`src/rtl/fib_pkg.sv`:
```
// ============================================================================
// fib_pkg : shared state encoding and default sizes for fib_seq_gen
// Revision: 1.0
// ============================================================================
`default_nettype none

package fib_pkg;

  localparam int DEF_WIDTH = 16;
  localparam int DEF_IDX_W = 8;

  typedef enum logic {
    IDLE = 1'b0,
    RUN  = 1'b1
  } state_t;

endpackage

`default_nettype wire

```
`src/rtl/fib_add.sv`:
```
// ============================================================================
// fib_add : (WIDTH+1)-bit adder producing the next term and its overflow flag
// Optional macro FIB_SAT_EN selects saturating instead of modulo arithmetic.
// Revision: 1.0
// ============================================================================
`default_nettype none

module fib_add #(
  parameter int WIDTH = 16
) (
  input  logic [WIDTH-1:0] a,
  input  logic [WIDTH-1:0] b,
  input  logic             ovf_in,
  output logic [WIDTH-1:0] sum,
  output logic             ovf
);

  logic [WIDTH:0] full;

  assign full = {1'b0, a} + {1'b0, b};

`ifdef FIB_SAT_EN
  // A saturated newest term keeps every later term pinned at all-ones.
  logic sat;
  assign sat = full[WIDTH] | ovf_in;
  assign sum = sat ? {WIDTH{1'b1}} : full[WIDTH-1:0];
  assign ovf = sat;
`else
  logic unused_ovf_in;
  assign unused_ovf_in = ovf_in;
  assign sum = full[WIDTH-1:0];
  assign ovf = full[WIDTH];
`endif

endmodule

`default_nettype wire

```
`src/rtl/fib_seq_gen.sv`:
```
// ============================================================================
// fib_seq_gen : seeded generalised-Fibonacci stream source, valid/ready output
// Optional macro FIB_SAT_EN (in fib_add) selects saturating arithmetic.
// Revision: 1.0
// ============================================================================
`default_nettype none

module fib_seq_gen
  import fib_pkg::*;
#(
  parameter int WIDTH = DEF_WIDTH,
  parameter int IDX_W = DEF_IDX_W
) (
  input  logic             clk,
  input  logic             rstn,
  input  logic             start,
  input  logic [WIDTH-1:0] seed_a,
  input  logic [WIDTH-1:0] seed_b,
  input  logic [IDX_W-1:0] n_terms,
  output logic             out_valid,
  input  logic             out_ready,
  output logic [WIDTH-1:0] out_data,
  output logic [IDX_W-1:0] out_idx,
  output logic             out_last,
  output logic             out_ovf,
  output logic             busy,
  output logic             ovf_seen
);

  state_t           state;
  logic [WIDTH-1:0] a;
  logic [WIDTH-1:0] b;
  logic             a_ovf;
  logic             b_ovf;
  logic [IDX_W-1:0] idx;
  logic [IDX_W-1:0] len;
  logic             seen;
  logic [WIDTH-1:0] nxt;
  logic             nxt_ovf;
  logic             running;
  logic             last;

  fib_add #(
    .WIDTH (WIDTH)
  ) u_add (
    .a      (a),
    .b      (b),
    .ovf_in (b_ovf),
    .sum    (nxt),
    .ovf    (nxt_ovf)
  );

  assign running = (state == RUN);
  assign last    = running && (idx == len - 1'b1);

  always_ff @(posedge clk or negedge rstn) begin
    if (!rstn) begin
      state <= IDLE;
      a     <= '0;
      b     <= '0;
      a_ovf <= 1'b0;
      b_ovf <= 1'b0;
      idx   <= '0;
      len   <= '0;
      seen  <= 1'b0;
    end else begin
      case (state)
        IDLE: begin
          if (start && (n_terms != '0)) begin
            a     <= seed_a;
            b     <= seed_b;
            a_ovf <= 1'b0;
            b_ovf <= 1'b0;
            idx   <= '0;
            len   <= n_terms;
            seen  <= 1'b0;
            state <= RUN;
          end
        end
        RUN: begin
          if (out_ready) begin
            seen <= seen | a_ovf;
            // The final term stays on the outputs after the stream ends.
            if (last) begin
              state <= IDLE;
            end else begin
              a     <= b;
              a_ovf <= b_ovf;
              b     <= nxt;
              b_ovf <= nxt_ovf;
              idx   <= idx + 1'b1;
            end
          end
        end
        default: state <= IDLE;
      endcase
    end
  end

  assign out_valid = running;
  assign busy      = running;
  assign out_data  = a;
  assign out_idx   = idx;
  assign out_last  = last;
  assign out_ovf   = running & a_ovf;
  assign ovf_seen  = seen;

endmodule

`default_nettype wire

```
`config.mk`:
```
export PLATFORM = asap7
export DESIGN_NAME = fib_seq_gen
export DESIGN_NICKNAME = d
export VERILOG_FILES = /design/src/rtl/fib_pkg.sv /design/src/rtl/fib_add.sv /design/src/rtl/fib_seq_gen.sv
export SDC_FILE = /design/constraint.sdc
export NUM_CORES = 1
export LEC_CHECK = 0
export ABC_AREA = 1
export BUFFER_PORTS_ARGS = -buffer_cell BUFx2_ASAP7_75t_R
export CAP_MARGIN = 25
export CORE_ASPECT_RATIO = 0.6
export CORE_MARGIN = 1.2
export CORE_UTILIZATION = 54
export CORNER = BC
export DETAILED_ROUTE_END_ITERATION = 10
export PLACE_DENSITY = 0.8
export SKIP_LAST_GASP = 1
export SLEW_MARGIN = 20
export SYNTH_ARGS = -nofsm -noshare
export SYNTH_HDL_FRONTEND = slang
export SYNTH_SLANG_ARGS = --single-unit
```
`constraint.sdc`:
```
# times in ps, capacitances in fF
create_clock -name clk -period 250 [get_ports clk]
set_input_delay 25 -clock clk [delete_from_list [all_inputs] [get_ports clk]]
set_output_delay 25 -clock clk [all_outputs]
set_load 0.5 [all_outputs]
```
Word level (Yosys, flattened, before mapping)

Index checks and enable logic that the tools add are counted.

Bits of input ports: 44
Output and inout port bits: 29
Flip-flop bits (word level): 52

Bitwise operators: 3
Equal/unequal tests: 4
$add $sub $neg: 3
Muxes and demuxes: 25
Reductions and logical operators: 6

Operator list:

| operator                                                           | count |
|---|---|
| 16-bit two-way mux                                                 | 6 |
| 16-bit case mux with 2 select lines                                | 2 |
| 8-bit two-way mux                                                  | 3 |
| 16-bit by 16-bit adder with 17-bit output                          | 1 |
| 8-bit case mux with 2 select lines                                 | 1 |
| 1-bit two-way mux                                                  | 9 |
| 8-bit by 1-bit adder with 8-bit output, second input constant      | 1 |
| 8-bit equality test                                                | 1 |
| 1-bit case mux with 2 select lines                                 | 4 |
| 8-bit nonzero test                                                 | 1 |
| 8-bit by 1-bit subtractor with 8-bit output, second input constant | 1 |
| 2-bit != test, second input constant                               | 3 |
| 2-bit AND reduction                                                | 2 |
| 3-bit AND reduction                                                | 1 |
| 1-bit logical AND                                                  | 2 |
| 1-bit AND                                                          | 1 |
| 1-bit NOT                                                          | 1 |
| 1-bit bitwise OR                                                   | 1 |

Logic depth before layout (Yosys ltp)

Gate-level depths: netlist of the first run.

Depth in word-level cells: 6
Mapped depth: 12

Modules after synthesis

Synthesis of the first run repeated with hierarchy kept, for this count alone.

Cells, all modules: 612
Area, all modules: 73.906 um2

By module, submodules not included:

| module      | times used | sequential area each (um2) | area each (um2) | cells an instance |
|---|---|---|---|---|
| fib_seq_gen | 1          | 19.712                     | 51.832          | 410 |
| fib_add     | 1          | 0.000                      | 22.074          | 202 |

Worst setup path after synthesis of the first run

Ideal clock, no wire load.

Path type: register to register
From: register len[1]
To: register a[10] (netlist: out_data[10])
Setup time: 14.9 ps
Cell stages (with the launch flop): 12
Data required time: 235.1 ps
Setup slack: 6.0 ps
Data arrival time: 229.1 ps
Period minus slack after synthesis: 244.0 ps
Buffers on the path: 1
Cell sequence: DFFASRHQNx1 > NAND2x2 > NOR2x2 > AND2x4 > NOR2x1 > NOR2x1 > OAI21x1 > NOR3x1 > AOI21x1 > BUFx6f > NAND2x1 > NAND2x1

Cells in the longest elaborated chain, start to end: 5

RTL lines:

| element                                     | line              | RTL |
|---|---|---|
| start: declaration                          | fib_seq_gen.sv:36 | `logic [IDX_W-1:0] len;` |
| start signal: assignment                    | fib_seq_gen.sv:75 | `len <= n_terms;` |
| 8-bit by 1-bit subtractor with 8-bit output | fib_seq_gen.sv:54 | `assign last = running && (idx == len - 1'b1);` |
| 8-bit equality test                         | fib_seq_gen.sv:54 |  |
| 1-bit logical AND                           | fib_seq_gen.sv:54 |  |
| 2-bit != test (no source line)              | -                 |  |
| 3-bit AND reduction (no source line)        | -                 |  |
| end signal: assignment                      | fib_seq_gen.sv:59 | `a <= '0;` |
| end signal: assignment                      | fib_seq_gen.sv:70 | `a <= seed_a;` |
| end signal: assignment                      | fib_seq_gen.sv:87 | `a <= b;` |
| end: declaration                            | fib_seq_gen.sv:31 | `logic [WIDTH-1:0] a;` |

Every way passes these cells.
A chain may end at the register's enable or synchronous reset.

Final worst setup path of the first run

From: register len[2]
To: output port out_last

Cells in the longest elaborated chain, start to end: 3

RTL lines:

| element                                     | line              | RTL |
|---|---|---|
| 8-bit by 1-bit subtractor with 8-bit output | fib_seq_gen.sv:54 |  |
| 8-bit equality test                         | fib_seq_gen.sv:54 |  |
| 1-bit logical AND                           | fib_seq_gen.sv:54 |  |
| end: declaration                            | fib_seq_gen.sv:24 | `output logic out_last,` |

Every way passes these cells.

==> results of run 1 <==
[final timing paths]
path / slack (ps) / endpoint / cells past startpoint
max in group asynchronous: 200 / b[10] / 1
setup / recovery: -14 / out_last / 10
hold / removal: 0.7 / b[13] / 5
min in group asynchronous: 13 / out_idx[0] / 1
hold reg to reg: 53 / b_ovf / 3
setup reg to reg: -13 / b[10] / 15
[Yosys cell counts, drive strengths merged]
master       n  area (µm²)
BUF         29        2.70
AOI21       21        2.45
XNOR2       13        2.08
DFFASRHQN   52        19.7
AO22         1       0.131
INV         69        3.02
TIEHI        1      0.0437
NOR3         5       0.802
OA21         5       0.510
OAI22        1       0.146
AND4         1       0.117
MAJ          1       0.131
AO21        41        3.59
NOR2        85        7.49
XOR2        27        4.36
OAI21       45        5.25
AOI22        2       0.292
AND2        16        1.46
OR4          2       0.204
NAND2      186        16.8
AND3         5       0.437
FA           1       0.204
NAND3        7        1.12
[timing repair]
item,4_1_cts,5_1_grt
setup endpoints to repair,5,43
pin swaps,8,6
endpoints found under the hold margin,9,0
hold buffers,10,0
gates resized for setup,4,13
cloned,0,3
setup buffers,7,3
[layer usage]
| metal | GRT usage (%) | wire (µm) | share of wire (%) |
|---|---|---|---|
| M7 | 0 | 0 | 0 |
| M3 | 16.8 | 670 | 44 |
| M4 | 2.33 | 187 | 12 |
| M6 | 0 | 0 | 0 |
| M2 | 23.7 | 618 | 41 |
| M5 | 1.81 | 40 | 2.6 |
[power by group]
part	internal [W]	total (W)	switching, W
clock	0.0000531	0.000160	0.000107
sequential	0.000437	0.000589	0.000152
combinational	0.000917	0.00198	0.00106
[logic make-up (layout without fill, tap and decap cells)]
kind of cell               count (synthesis)  count (layout)
AOI/OAI and AO/OA                        116             116
xor gates and xnor gates                  40              40
adders and majority gates                  2               2
buffers and inverters                     98             201
DFF                                       52              52
other                                      1              52
and+or+nand+nor                          307             307
[area by class of cell]
class,instances,area [µm²]
tie,52,2.27
clock buffer,5,0.510
sequential,52,19.7
multi-input combinational,465,47.6
fill,703,43.4
timing repair buffer,125,10.6
inverter,69,3.03
clock inverter,2,0.146
tap,64,1.87
[flip-flops by register name, summed over array words and instances, names as in the netlist]
signal / cells
b: 16
out_data: 16
len: 8
out_idx: 8
a_ovf: 1
b_ovf: 1
busy: 1
ovf_seen: 1
[worst max-delay path, stage by stage, from the launching register on]
cell         delay (ps)
DFFASRHQNx1          52
BUFx3                20
INVx2                 7
XOR2x2               25
XOR2x1               16
NOR2x1               10
NAND2x1              13
INVx1                 9
NAND2x1              14
NOR2x1               10
BUFx3                17
[per-stage QoR]
step           hold slack, ps  cells  setup TNS, ps
6_report                0.727    834           -435
3_5_place_dp             41.5    804              0
2_1_floorplan            8.10    667              0
3_3_place_gp             41.0    804              0
5_1_grt                  1.56    834           -913
4_1_cts                 0.618    828           -327
==> results.rst, run 1 <==
.. list-table::
   :header-rows: 1

   * - Metric
     - Value
   * - Register bit total from synthesis
     - 52
   * - I/O pin count
     - between 70 and 80
   * - Horizontal die dimension
     - between 15 and 20 µm
   * - CP Launch Point
     - len[2]
   * - Max-slew headroom at the worst pin
     - 43.6%
   * - Number of diodes added for antenna fixing
     - 0
   * - Number of global-route vias before repair
     - 5148
   * - Number of buffer cells added on primary ports
     - around 70
   * - Worst Clk Skew
     - 3.80 ps
   * - RD Place Congestion
     - approximately 0.56
   * - Placed cell areas
     - about 83 µm²
   * - Class of the most critical setup path
     - reg -> out
   * - Total power draw
     - around 0.0027 W
   * - Syn. warnings
     - 1
   * - Data required, critical path
     - about 230 ps
   * - Post-DRT Antenna Nets
     - 0
   * - Placement-stage worst setup slack
     - approximately 1.7 ps
   * - Source of the worst hold timing path
     - seed_b[13]
   * - Final min period
     - ~260 ps
   * - Half-perimeter wire length of the detailed placement result
     - ~1.1 mm
   * - Number of max-capacitance violations reported
     - 0
   * - Cell at the root of the clock tree
     - BUFx4
   * - Critical path data arrival time
     - around 240 ps
   * - Most frequent standard cell in the layout excluding fill and tap cells
     - NAND2x1
   * - Simple-gate share of the synthesized area
     - about two fifths
   * - DRC violation count after routing
     - 0
   * - Post-Syn Area
     - around 73 µm²
   * - Worst setup slack after layout
     - -14.4 ps
   * - Wirelength per Cell
     - 1.82 µm
   * - Starting density of the core
     - 56.5%
   * - NumNets Final
     - 815
   * - Maximum root-to-sink buffer count
     - 2
   * - Post-Synthesis Mean Instance Area
     - approximately 0.12 µm²
   * - Achievable Freq
     - between 3000 and 4000 MHz
   * - Share of the clock period used by the worst path after layout
     - 106%
   * - Adder-Cell Fraction of Synth Area
     - less than 1%
   * - Setup repair after global routing missed its margin
     - true
   * - Top library cells by usage in the layout, fill and taps aside
     - NAND2x1 (177), NOR2x1 (83), BUFx2 (81)
   * - Path category of the worst min-delay check
     - in -> reg
   * - Total clock sinks
     - between 50 and 60
   * - Post-layout instance area
     - ~86 µm²
   * - Proportion of layout cells with a drive suffix above 1
     - a little over a quarter
   * - Synthesized-area fraction occupied by ao, oa, aoi and oai cells
     - 16.9%
   * - Sequential element share of the synthesized area
     - 27.0%
   * - Number of placement rows
     - 32
   * - Wire length of the first global-routing pass
     - roughly 2.4 mm
   * - Overall fraction of global-route tracks in use
     - 9.14%
   * - Max rail drop VDD
     - 9.06 mV
   * - Total iterations of the first detailed-routing run
     - 4
   * - Area added between synthesis and finish
     - 17.5%
   * - Dominant combinational cell family by area after synthesis
     - simple AND/OR/NAND/NOR gates
   * - Violations in the final reports
     - negative setup slack
   * - Source of the worst register-to-register timing path
     - len[0]
   * - Via total after detailed routing
     - 5493
   * - Core area
     - ~130 µm²
   * - TritonCTS clock tree
     - done
   * - Run status
     - finished, violations left
   * - Height of the chip
     - 11.4 µm
   * - CTS buffer count
     - 5
   * - Power density over cell area
     - about 32000 nW/µm²
   * - Transition time at the pin with the least slew margin
     - between 150 and 200 ps
   * - Clock Latency Late Sink
     - 45 ps
   * - Total wire length after detailed routing
     - 1.52 mm
   * - Pin count of the biggest net entering global routing
     - 65
   * - Overflow left after global routing
     - 0
   * - Synthesized-area fraction occupied by xor and xnor cells
     - 8.82%
   * - Utilization after layout
     - about two thirds
   * - Kind of capture point of the worst setup path
     - output port
   * - Fin. Hold Viols
     - 0
   * - Detailed router's first-iteration violation count
     - 93
   * - Post-synthesis cell type count
     - 28
   * - Clock transition at the registers of the reported paths
     - roughly 24 ps
   * - Worst-path maximum fanout
     - 2
   * - Max-slew violation count
     - 0
   * - Final setup viols
     - 43
   * - # H-tree levels
     - 2
   * - Element type at the critical path start
     - flop
   * - Via density
     - roughly 6.6
   * - Leakage power total
     - about 50 nW
   * - Gate Count Post-Synth
     - ~620
   * - Die ar.
     - between 150 and 200 µm²
(Power assumes the default switching activity.)
==> inputs of run 2 (changes only) <==
- CELL_PAD_IN_SITES_DETAIL_PLACEMENT: default -> 1
- CELL_PAD_IN_SITES_GLOBAL_PLACEMENT: default -> 1
- CORE_UTILIZATION: 54 -> 46
- PLACE_DENSITY: 0.8 -> default
- PLACE_DENSITY_LB_ADDON: default -> 0.1
- TNS_END_PERCENT: default -> 20
- clock period: 250 -> 300 ps (I/O delays scaled with it)
==> run 2 against run 1 <==
  * The flow now finishes without violations
  * Worst setup slack better by 26 ps
  * Global-route usage is 0.56 points lower
  * Clock skew is 0.59 ps higher
  * Critical endpoint unchanged
==> results.rst, run 2 (synthesis gave the netlist of run 1 again) <==
.. list-table::
   :header-rows: 1

   * - Metric
     - Value
   * - Run status
     - complete, no violations (was finished, violations left)
   * - Hold Buf Count CTS
     - 9 (was 10)
   * - Worst-path maximum fanout
     - 5 (was 2)
   * - TritonCTS clock tree
     - done (unchanged)
   * - NumNets Final
     - 779 (was 815)
   * - Final min period
     - approximately 290 ps
   * - Wirelength per Cell
     - 1.98 µm (was 1.82 µm)
   * - Proportion of layout cells with a drive suffix above 1
     - 22.9% (was 26.6%)
   * - Clock Latency Late Sink
     - 47 ps (was 45 ps)
   * - Max-slew headroom at the worst pin
     - 43.6% (about the same)
   * - Cell at the root of the clock tree
     - BUFx4 (unchanged)
   * - Depth of the worst register-to-register path
     - 12 (was 15)
   * - Max-slew violation count
     - 0 (unchanged)
   * - Setup repair after global routing missed its margin
     - false (was true)
   * - Detailed router's first-iteration violation count
     - 69 (was 93)
   * - Half-perimeter wire length of the detailed placement result
     - 1.24 mm (was 1.14 mm)
   * - CTS buffer count
     - 5 (unchanged)
   * - Post-DRT Antenna Nets
     - 0 (unchanged)
   * - End of the worst register-to-register path
     - out_data[6] (was b[10])
   * - Number of gates given a new drive strength after cts
     - 0 (was 4)
   * - Setup Total Neg Slack
     - 0 ps (was -435 ps)
   * - Number of max-capacitance violations reported
     - 0 (unchanged)
   * - Top library cells by usage in the layout, fill and taps aside
     - NAND2x1 (177), NOR2x1 (84), BUFx2 (81) (was NAND2x1 (177), NOR2x1 (83), BUFx2 (81))
   * - Horizontal die dimension
     - 18.7 µm (was 17.4 µm)
   * - Number of diodes added for antenna fixing
     - 0 (unchanged)
   * - Maximum root-to-sink buffer count
     - 2 (unchanged)
   * - Transition time at the pin with the least slew margin
     - 181 ps (about the same)
   * - Number of buffer cells added on primary ports
     - 72 (unchanged)
   * - Reg power frac
     - 24.4% (was 21.6%)
   * - Switching Share
     - 49.4% (was 48.4%)
   * - Element type at the critical path start
     - flop (unchanged)
   * - Class of the most critical setup path
     - reg -> out (unchanged)
   * - Post-Place Cells
     - 788 (was 804)
   * - Total iterations of the first detailed-routing run
     - 3 (was 4)
   * - Number of placement rows
     - 35 (was 32)
   * - Most frequent standard cell in the layout excluding fill and tap cells
     - NAND2x1 (unchanged)
   * - Final setup viols
     - 0 (was 43)
   * - Sequential cell area
     - 19.7 µm² (unchanged)
   * - Proportion of power drawn by combinational gates
     - 68.6% (was 72.5%)
   * - Endpoint, Worst Hold
     - busy (was b[13])
   * - Placement-stage worst setup slack
     - 37.4 ps (was 1.73 ps)
   * - Via total after detailed routing
     - 5269 (was 5493)
   * - # H-tree levels
     - 2 (unchanged)
   * - Via density
     - 6.55 (was 6.59)
   * - Number of fill cells
     - 1192 (was 703)
   * - Share of the clock period used by the worst path after layout
     - 96.1%
   * - Total clock sinks
     - 52 (unchanged)
   * - Pint
     - 0.00113 W (was 0.00141 W)
   * - Switching power
     - 0.00110 W (was 0.00132 W)
   * - Fin. Hold Viols
     - 0 (unchanged)
   * - Total wire length after detailed routing
     - 1.59 mm (was 1.52 mm)
   * - I/O pin count
     - 73 (unchanged)
   * - Kind of capture point of the worst setup path
     - output port (unchanged)
   * - Area added between synthesis and finish
     - 12.7% (was 17.5%)
   * - Worst setup slack after layout
     - 11.6 ps (was -14.4 ps)
   * - Pin count of the biggest net entering global routing
     - 65 (unchanged)
   * - Source of the worst register-to-register timing path
     - len[1] (was len[0])
   * - Critical path data arrival time
     - 258 ps (was 239 ps)
   * - Worst Clk Skew
     - 4.39 ps (was 3.80 ps)
   * - Core area
     - 153 µm² (was 129 µm²)
   * - Number of global-route vias before repair
     - 5072 (was 5148)
   * - Die ar.
     - 227 µm² (was 199 µm²)
   * - Clock transition at the registers of the reported paths
     - 26 ps (was 24 ps)
   * - Path category of the worst min-delay check
     - in -> reg (unchanged)
   * - Height of the chip
     - 12.2 µm (was 11.4 µm)
   * - Wire length of the first global-routing pass
     - 2.55 mm (was 2.42 mm)
   * - Share of power burned in the clock network
     - 7.1% (was 5.9%)
   * - Post-CTS Setup Bufs
     - 0 (was 7)
   * - Internal reg-to-reg setup slack
     - 25 ps (was -13 ps)
   * - Max rail drop VDD
     - 8.47 mV (was 9.06 mV)
   * - Overflow left after global routing
     - 0 (unchanged)
   * - Overall fraction of global-route tracks in use
     - 8.58% (was 9.14%)
   * - Leakage power total
     - 46.8 nW (was 50.4 nW)
   * - Starting density of the core
     - 47.7% (was 56.5%)
   * - Data required, critical path
     - 270 ps (was 225 ps)
   * - Worst hold path depth
     - 3 (was 5)
   * - DRC violation count after routing
     - 0 (unchanged)
   * - Area of the multi-input gates
     - 47.6 µm² (about the same)
   * - Achievable Freq
     - around 3500 MHz
   * - Power density over cell area
     - 27200 nW/µm² (was 31800 nW/µm²)
   * - RD Place Congestion
     - 0.550 (was 0.558)
   * - Source of the worst hold timing path
     - out_ready (was seed_b[13])
   * - Total power draw
     - 0.00224 W (was 0.00273 W)
   * - Final cell count without fillers
     - 805 (was 834)
[run 2: worst max-delay path by stage]
| stage | startpoint | endpoint | slack [ps] | cells past startpoint |
|---|---|---|---|---|
| 3_5_place_dp | len[1] | b[4] | 37 | 12 |
| 3_3_place_gp | len[1] | out_data[6] | 40 | 12 |
| 6_report | len[1] | out_last | 12 | 10 |
| 5_1_grt | len[1] | out_last | 5 | 10 |
| 2_1_floorplan | len[1] | out_data[10] | 56 | 11 |
| 4_1_cts | len[1] | out_last | 13 | 10 |
[run 2: routing by layer]
layer	share of wire [%]	vias to the layer above	wire length (µm)	track usage [%]
M1	-	2070	-	-
M2	47	2962	754	22.5
M3	44	191	693	15.7
M4	6.4	46	102	2.40
M5	2.6	0	42	1.37
M6	0	0	0	0
M7	0	-	0	0
[run 2: per-stage QoR]
step	utilization (%)	hold WS (ps)	instance area [µm²]
6_report	53.8	3.98	82.3
2_1_floorplan	-	13.1	75.3
3_5_place_dp	52.8	46.3	80.8
3_3_place_gp	52.8	45.9	80.8
5_1_grt	53.8	3.20	82.3
4_1_cts	53.8	2.78	82.3
[run 2: layout make-up]
| class | count | area share (%) |
|---|---|---|
| Inverter | 69 | 3.67 |
| Clock buffer | 6 | 0.832 |
| Sequential cell | 52 | 23.9 |
| Clock inverter | 2 | 0.213 |
| Tie cell | 52 | 2.76 |
| Tap cell | 70 | 2.48 |
| Multi-Input combinational cell | 465 | 57.8 |
| Timing Repair Buffer | 89 | 8.31 |
[run 2: worst max-delay path, stage by stage (launching register included)]
cell	delay [ps]
DFFASRHQNx1	58
NAND2x2	24
NOR2x2	19
AND2x4	22
NOR2x1	10
NOR2x1	9
OAI21x1	15
NOR2x1	11
NAND2x1	13
NOR2x1	10
BUFx2	17
[run 2: power groups by stage]
stage / clock, W / sequential (W) / combinational (W)
after floorplan: 0 / 0.000471 / 0.00144
after global placement: 0 / 0.000547 / 0.00151
after detailed placement: 0 / 0.000552 / 0.00153
after CTS: 0.000159 / 0.000545 / 0.00154
after global routing: 0.000164 / 0.000556 / 0.00161
final: 0.000158 / 0.000544 / 0.00153
==> inputs of run 3 (changes only) <==
- clock period: 300 -> 270 ps (I/O delays scaled with it)
==> run 3 against run 2 <==
  * Clock power grew 3%
  * Utilization grew 1.1 points
  * Sequential power grew 6.4%
  * Count of clock-buffer cells in the layout is the same
  * Flip-flop and latch count is the same
  * Hold slack lost 1.9 ps
==> results.rst, run 3 (synthesis gave the netlist of run 1 again) <==
.. list-table::
   :header-rows: 1

   * - Metric
     - Value
   * - I/O pin count
     - 73 (unchanged)
   * - Cell at the root of the clock tree
     - BUFx4 (unchanged)
   * - Placed cell areas
     - 81.4 µm² (was 80.8 µm²)
   * - Element type at the critical path start
     - flop (unchanged)
   * - Detailed router's first-iteration violation count
     - 66 (was 69)
   * - Number of buffer cells added on primary ports
     - 72 (unchanged)
   * - Post-layout instance area
     - 84.1 µm² (was 82.3 µm²)
   * - Proportion of layout cells with a drive suffix above 1
     - 24.9% (was 22.9%)
   * - DRC violation count after routing
     - 0 (unchanged)
   * - Core area
     - 153 µm² (unchanged)
   * - Maximum root-to-sink buffer count
     - 2 (unchanged)
   * - Top library cells by usage in the layout, fill and taps aside
     - NAND2x1 (177), NOR2x1 (83), BUFx2 (82) (was NAND2x1 (177), NOR2x1 (84), BUFx2 (81))
   * - Total power draw
     - 0.00250 W (was 0.00224 W)
   * - Internal reg-to-reg setup slack
     - 7 ps (was 25 ps)
   * - Most frequent standard cell in the layout excluding fill and tap cells
     - NAND2x1 (unchanged)
   * - Clock transition at the registers of the reported paths
     - 24 ps (was 26 ps)
   * - Share of the clock period used by the worst path after layout
     - 99.6%
   * - Setup repair after global routing missed its margin
     - true (was false)
   * - Critical path data arrival time
     - 242 ps (was 258 ps)
   * - Achievable Freq
     - ~3700 MHz
   * - Worst Clk Skew
     - 4.14 ps (was 4.39 ps)
   * - Number of max-capacitance violations reported
     - 0 (unchanged)
   * - Fin. Hold Viols
     - 0 (unchanged)
   * - Via density
     - 6.43 (was 6.55)
   * - Overflow left after global routing
     - 0 (unchanged)
   * - Number of global-route vias before repair
     - 5264 (was 5072)
   * - Number of diodes added for antenna fixing
     - 0 (unchanged)
   * - Max-slew headroom at the worst pin
     - 37.5% (was 43.6%)
   * - Clock Latency Late Sink
     - 46 ps (was 47 ps)
   * - Total iterations of the first detailed-routing run
     - 3 (unchanged)
   * - Max-slew violation count
     - 0 (unchanged)
   * - Depth of the worst register-to-register path
     - 12 (unchanged)
   * - Pin count of the biggest net entering global routing
     - 65 (unchanged)
   * - Run status
     - complete, no violations (unchanged)
   * - Transition time at the pin with the least slew margin
     - 200 ps (was 181 ps)
   * - Die ar.
     - 227 µm² (unchanged)
   * - RD Place Congestion
     - 0.560 (was 0.550)
   * - NumNets Final
     - 798 (was 779)
   * - CTS buffer count
     - 5 (unchanged)
   * - Height of the chip
     - 12.2 µm (unchanged)
   * - Wire length of the first global-routing pass
     - 2.59 mm (was 2.55 mm)
   * - Total wire length after detailed routing
     - 1.61 mm (was 1.59 mm)
   * - Max rail drop VDD
     - 10.5 mV (was 8.47 mV)
   * - Destination of the critical timing path
     - out_last (unchanged)
   * - Post-DRT Antenna Nets
     - 0 (unchanged)
   * - Number of placement rows
     - 35 (unchanged)
   * - Area added between synthesis and finish
     - 15.1% (was 12.7%)
   * - Via total after detailed routing
     - 5297 (was 5269)
   * - Overall fraction of global-route tracks in use
     - 8.71% (was 8.58%)
   * - Source of the worst register-to-register timing path
     - len[1] (unchanged)
   * - Worst-path maximum fanout
     - 2 (was 5)
   * - Horizontal die dimension
     - 18.7 µm (unchanged)
   * - Data required, critical path
     - 243 ps (was 270 ps)
   * - Final min period
     - ~270 ps
   * - CP Launch Point
     - len[1] (unchanged)
   * - Class of the most critical setup path
     - reg -> out (unchanged)
   * - Leakage power total
     - 48.5 nW (was 46.8 nW)
   * - End of the worst register-to-register path
     - out_data[11] (was out_data[6])
   * - Path category of the worst min-delay check
     - in -> reg (unchanged)
   * - Wirelength per Cell
     - 1.95 µm (was 1.98 µm)
   * - Starting density of the core
     - 47.7% (unchanged)
   * - Setup Total Neg Slack
     - 0 ps (unchanged)
   * - Kind of capture point of the worst setup path
     - output port (unchanged)
   * - Power density over cell area
     - 29800 nW/µm² (was 27200 nW/µm²)
   * - TritonCTS clock tree
     - done (unchanged)
   * - Half-perimeter wire length of the detailed placement result
     - 1.24 mm (about the same)
   * - # H-tree levels
     - 2 (unchanged)
   * - Final setup viols
     - 0 (unchanged)
   * - Total clock sinks
     - 52 (unchanged)
[run 3: cell types whose count changed in the layout (fill, tap and decap cells not counted), sizes merged]
cell,previous run,this run
BUF,95,114
[run 3: critical path, stage by stage, from the launching register on]
cell and delay (ps):
DFFASRHQNx1 52, BUFx3 19, XOR2x2 26, NOR2x1 9
AOI21x1 13, NOR2x1 12, NAND2x1 14, INVx1 8
NAND2x1 14, NOR2x1 10, BUFx3 17
[run 3: layout make-up]
class | count | area, µm²
clock buffer | 6 | 0.583
clock inverter | 2 | 0.190
fill | 1199 | 69.0
inverter | 69 | 3.02
multi-input combinational | 465 | 47.6
sequential | 52 | 19.7
tap | 70 | 2.04
tie | 52 | 2.27
timing repair buffer | 108 | 8.62
[run 3: timing repair]
item                                    4_1_cts  5_1_grt
hold buffers                                  9        1
resized for setup                             2        1
endpoints found under the hold margin         9        1
pin swaps                                     7        2
setup buffers                                 8        3
endpoints found under the setup margin        1       24
[run 3: worst min path at each step]
| stage | startpoint | to | slack (ps) | cells after the start |
|---|---|---|---|---|
| floorplan | rstn | a_ovf | 10 | 0 |
| global placement | n_terms[5] | len[5] | 43 | 2 |
| global route | seed_b[11] | b[11] | 0.9 | 5 |
| CTS | out_ready | busy | 0.1 | 3 |
| detailed placement | n_terms[5] | len[5] | 44 | 2 |
| finish | seed_b[14] | b[14] | 2 | 5 |
[run 3: through the flow]
| stage | hold slack (ps) | setup WS [ps] | utilization [%] | instances |
|---|---|---|---|---|
| after floorplan | 10.1 | 26.0 | - | 667 |
| after global placement | 43.0 | 16.1 | 53.2 | 795 |
| after detailed placement | 43.5 | 9.09 | 53.2 | 795 |
| after CTS | 0.108 | -0.244 | 54.7 | 820 |
| after global routing | 0.852 | -9.38 | 54.9 | 824 |
| final | 2.09 | 0.975 | 54.9 | 824 |
[run 3: report_power, final]
group          switching, W  internal [W]
logic              0.000947      0.000813
clock network      0.000106     0.0000554
registers          0.000174      0.000405
total               0.00123       0.00127
[run 3: layer usage]
metal	part of all wire, %	wire, µm	track usage, %	up-vias
M3	44	713	16.5	187
M5	2.8	45	1.55	0
M2	46	734	22.3	2961
M1	-	-	-	2108
M6	0	0	0	0
M4	7.0	113	2.14	41
M7	0	0	0	-
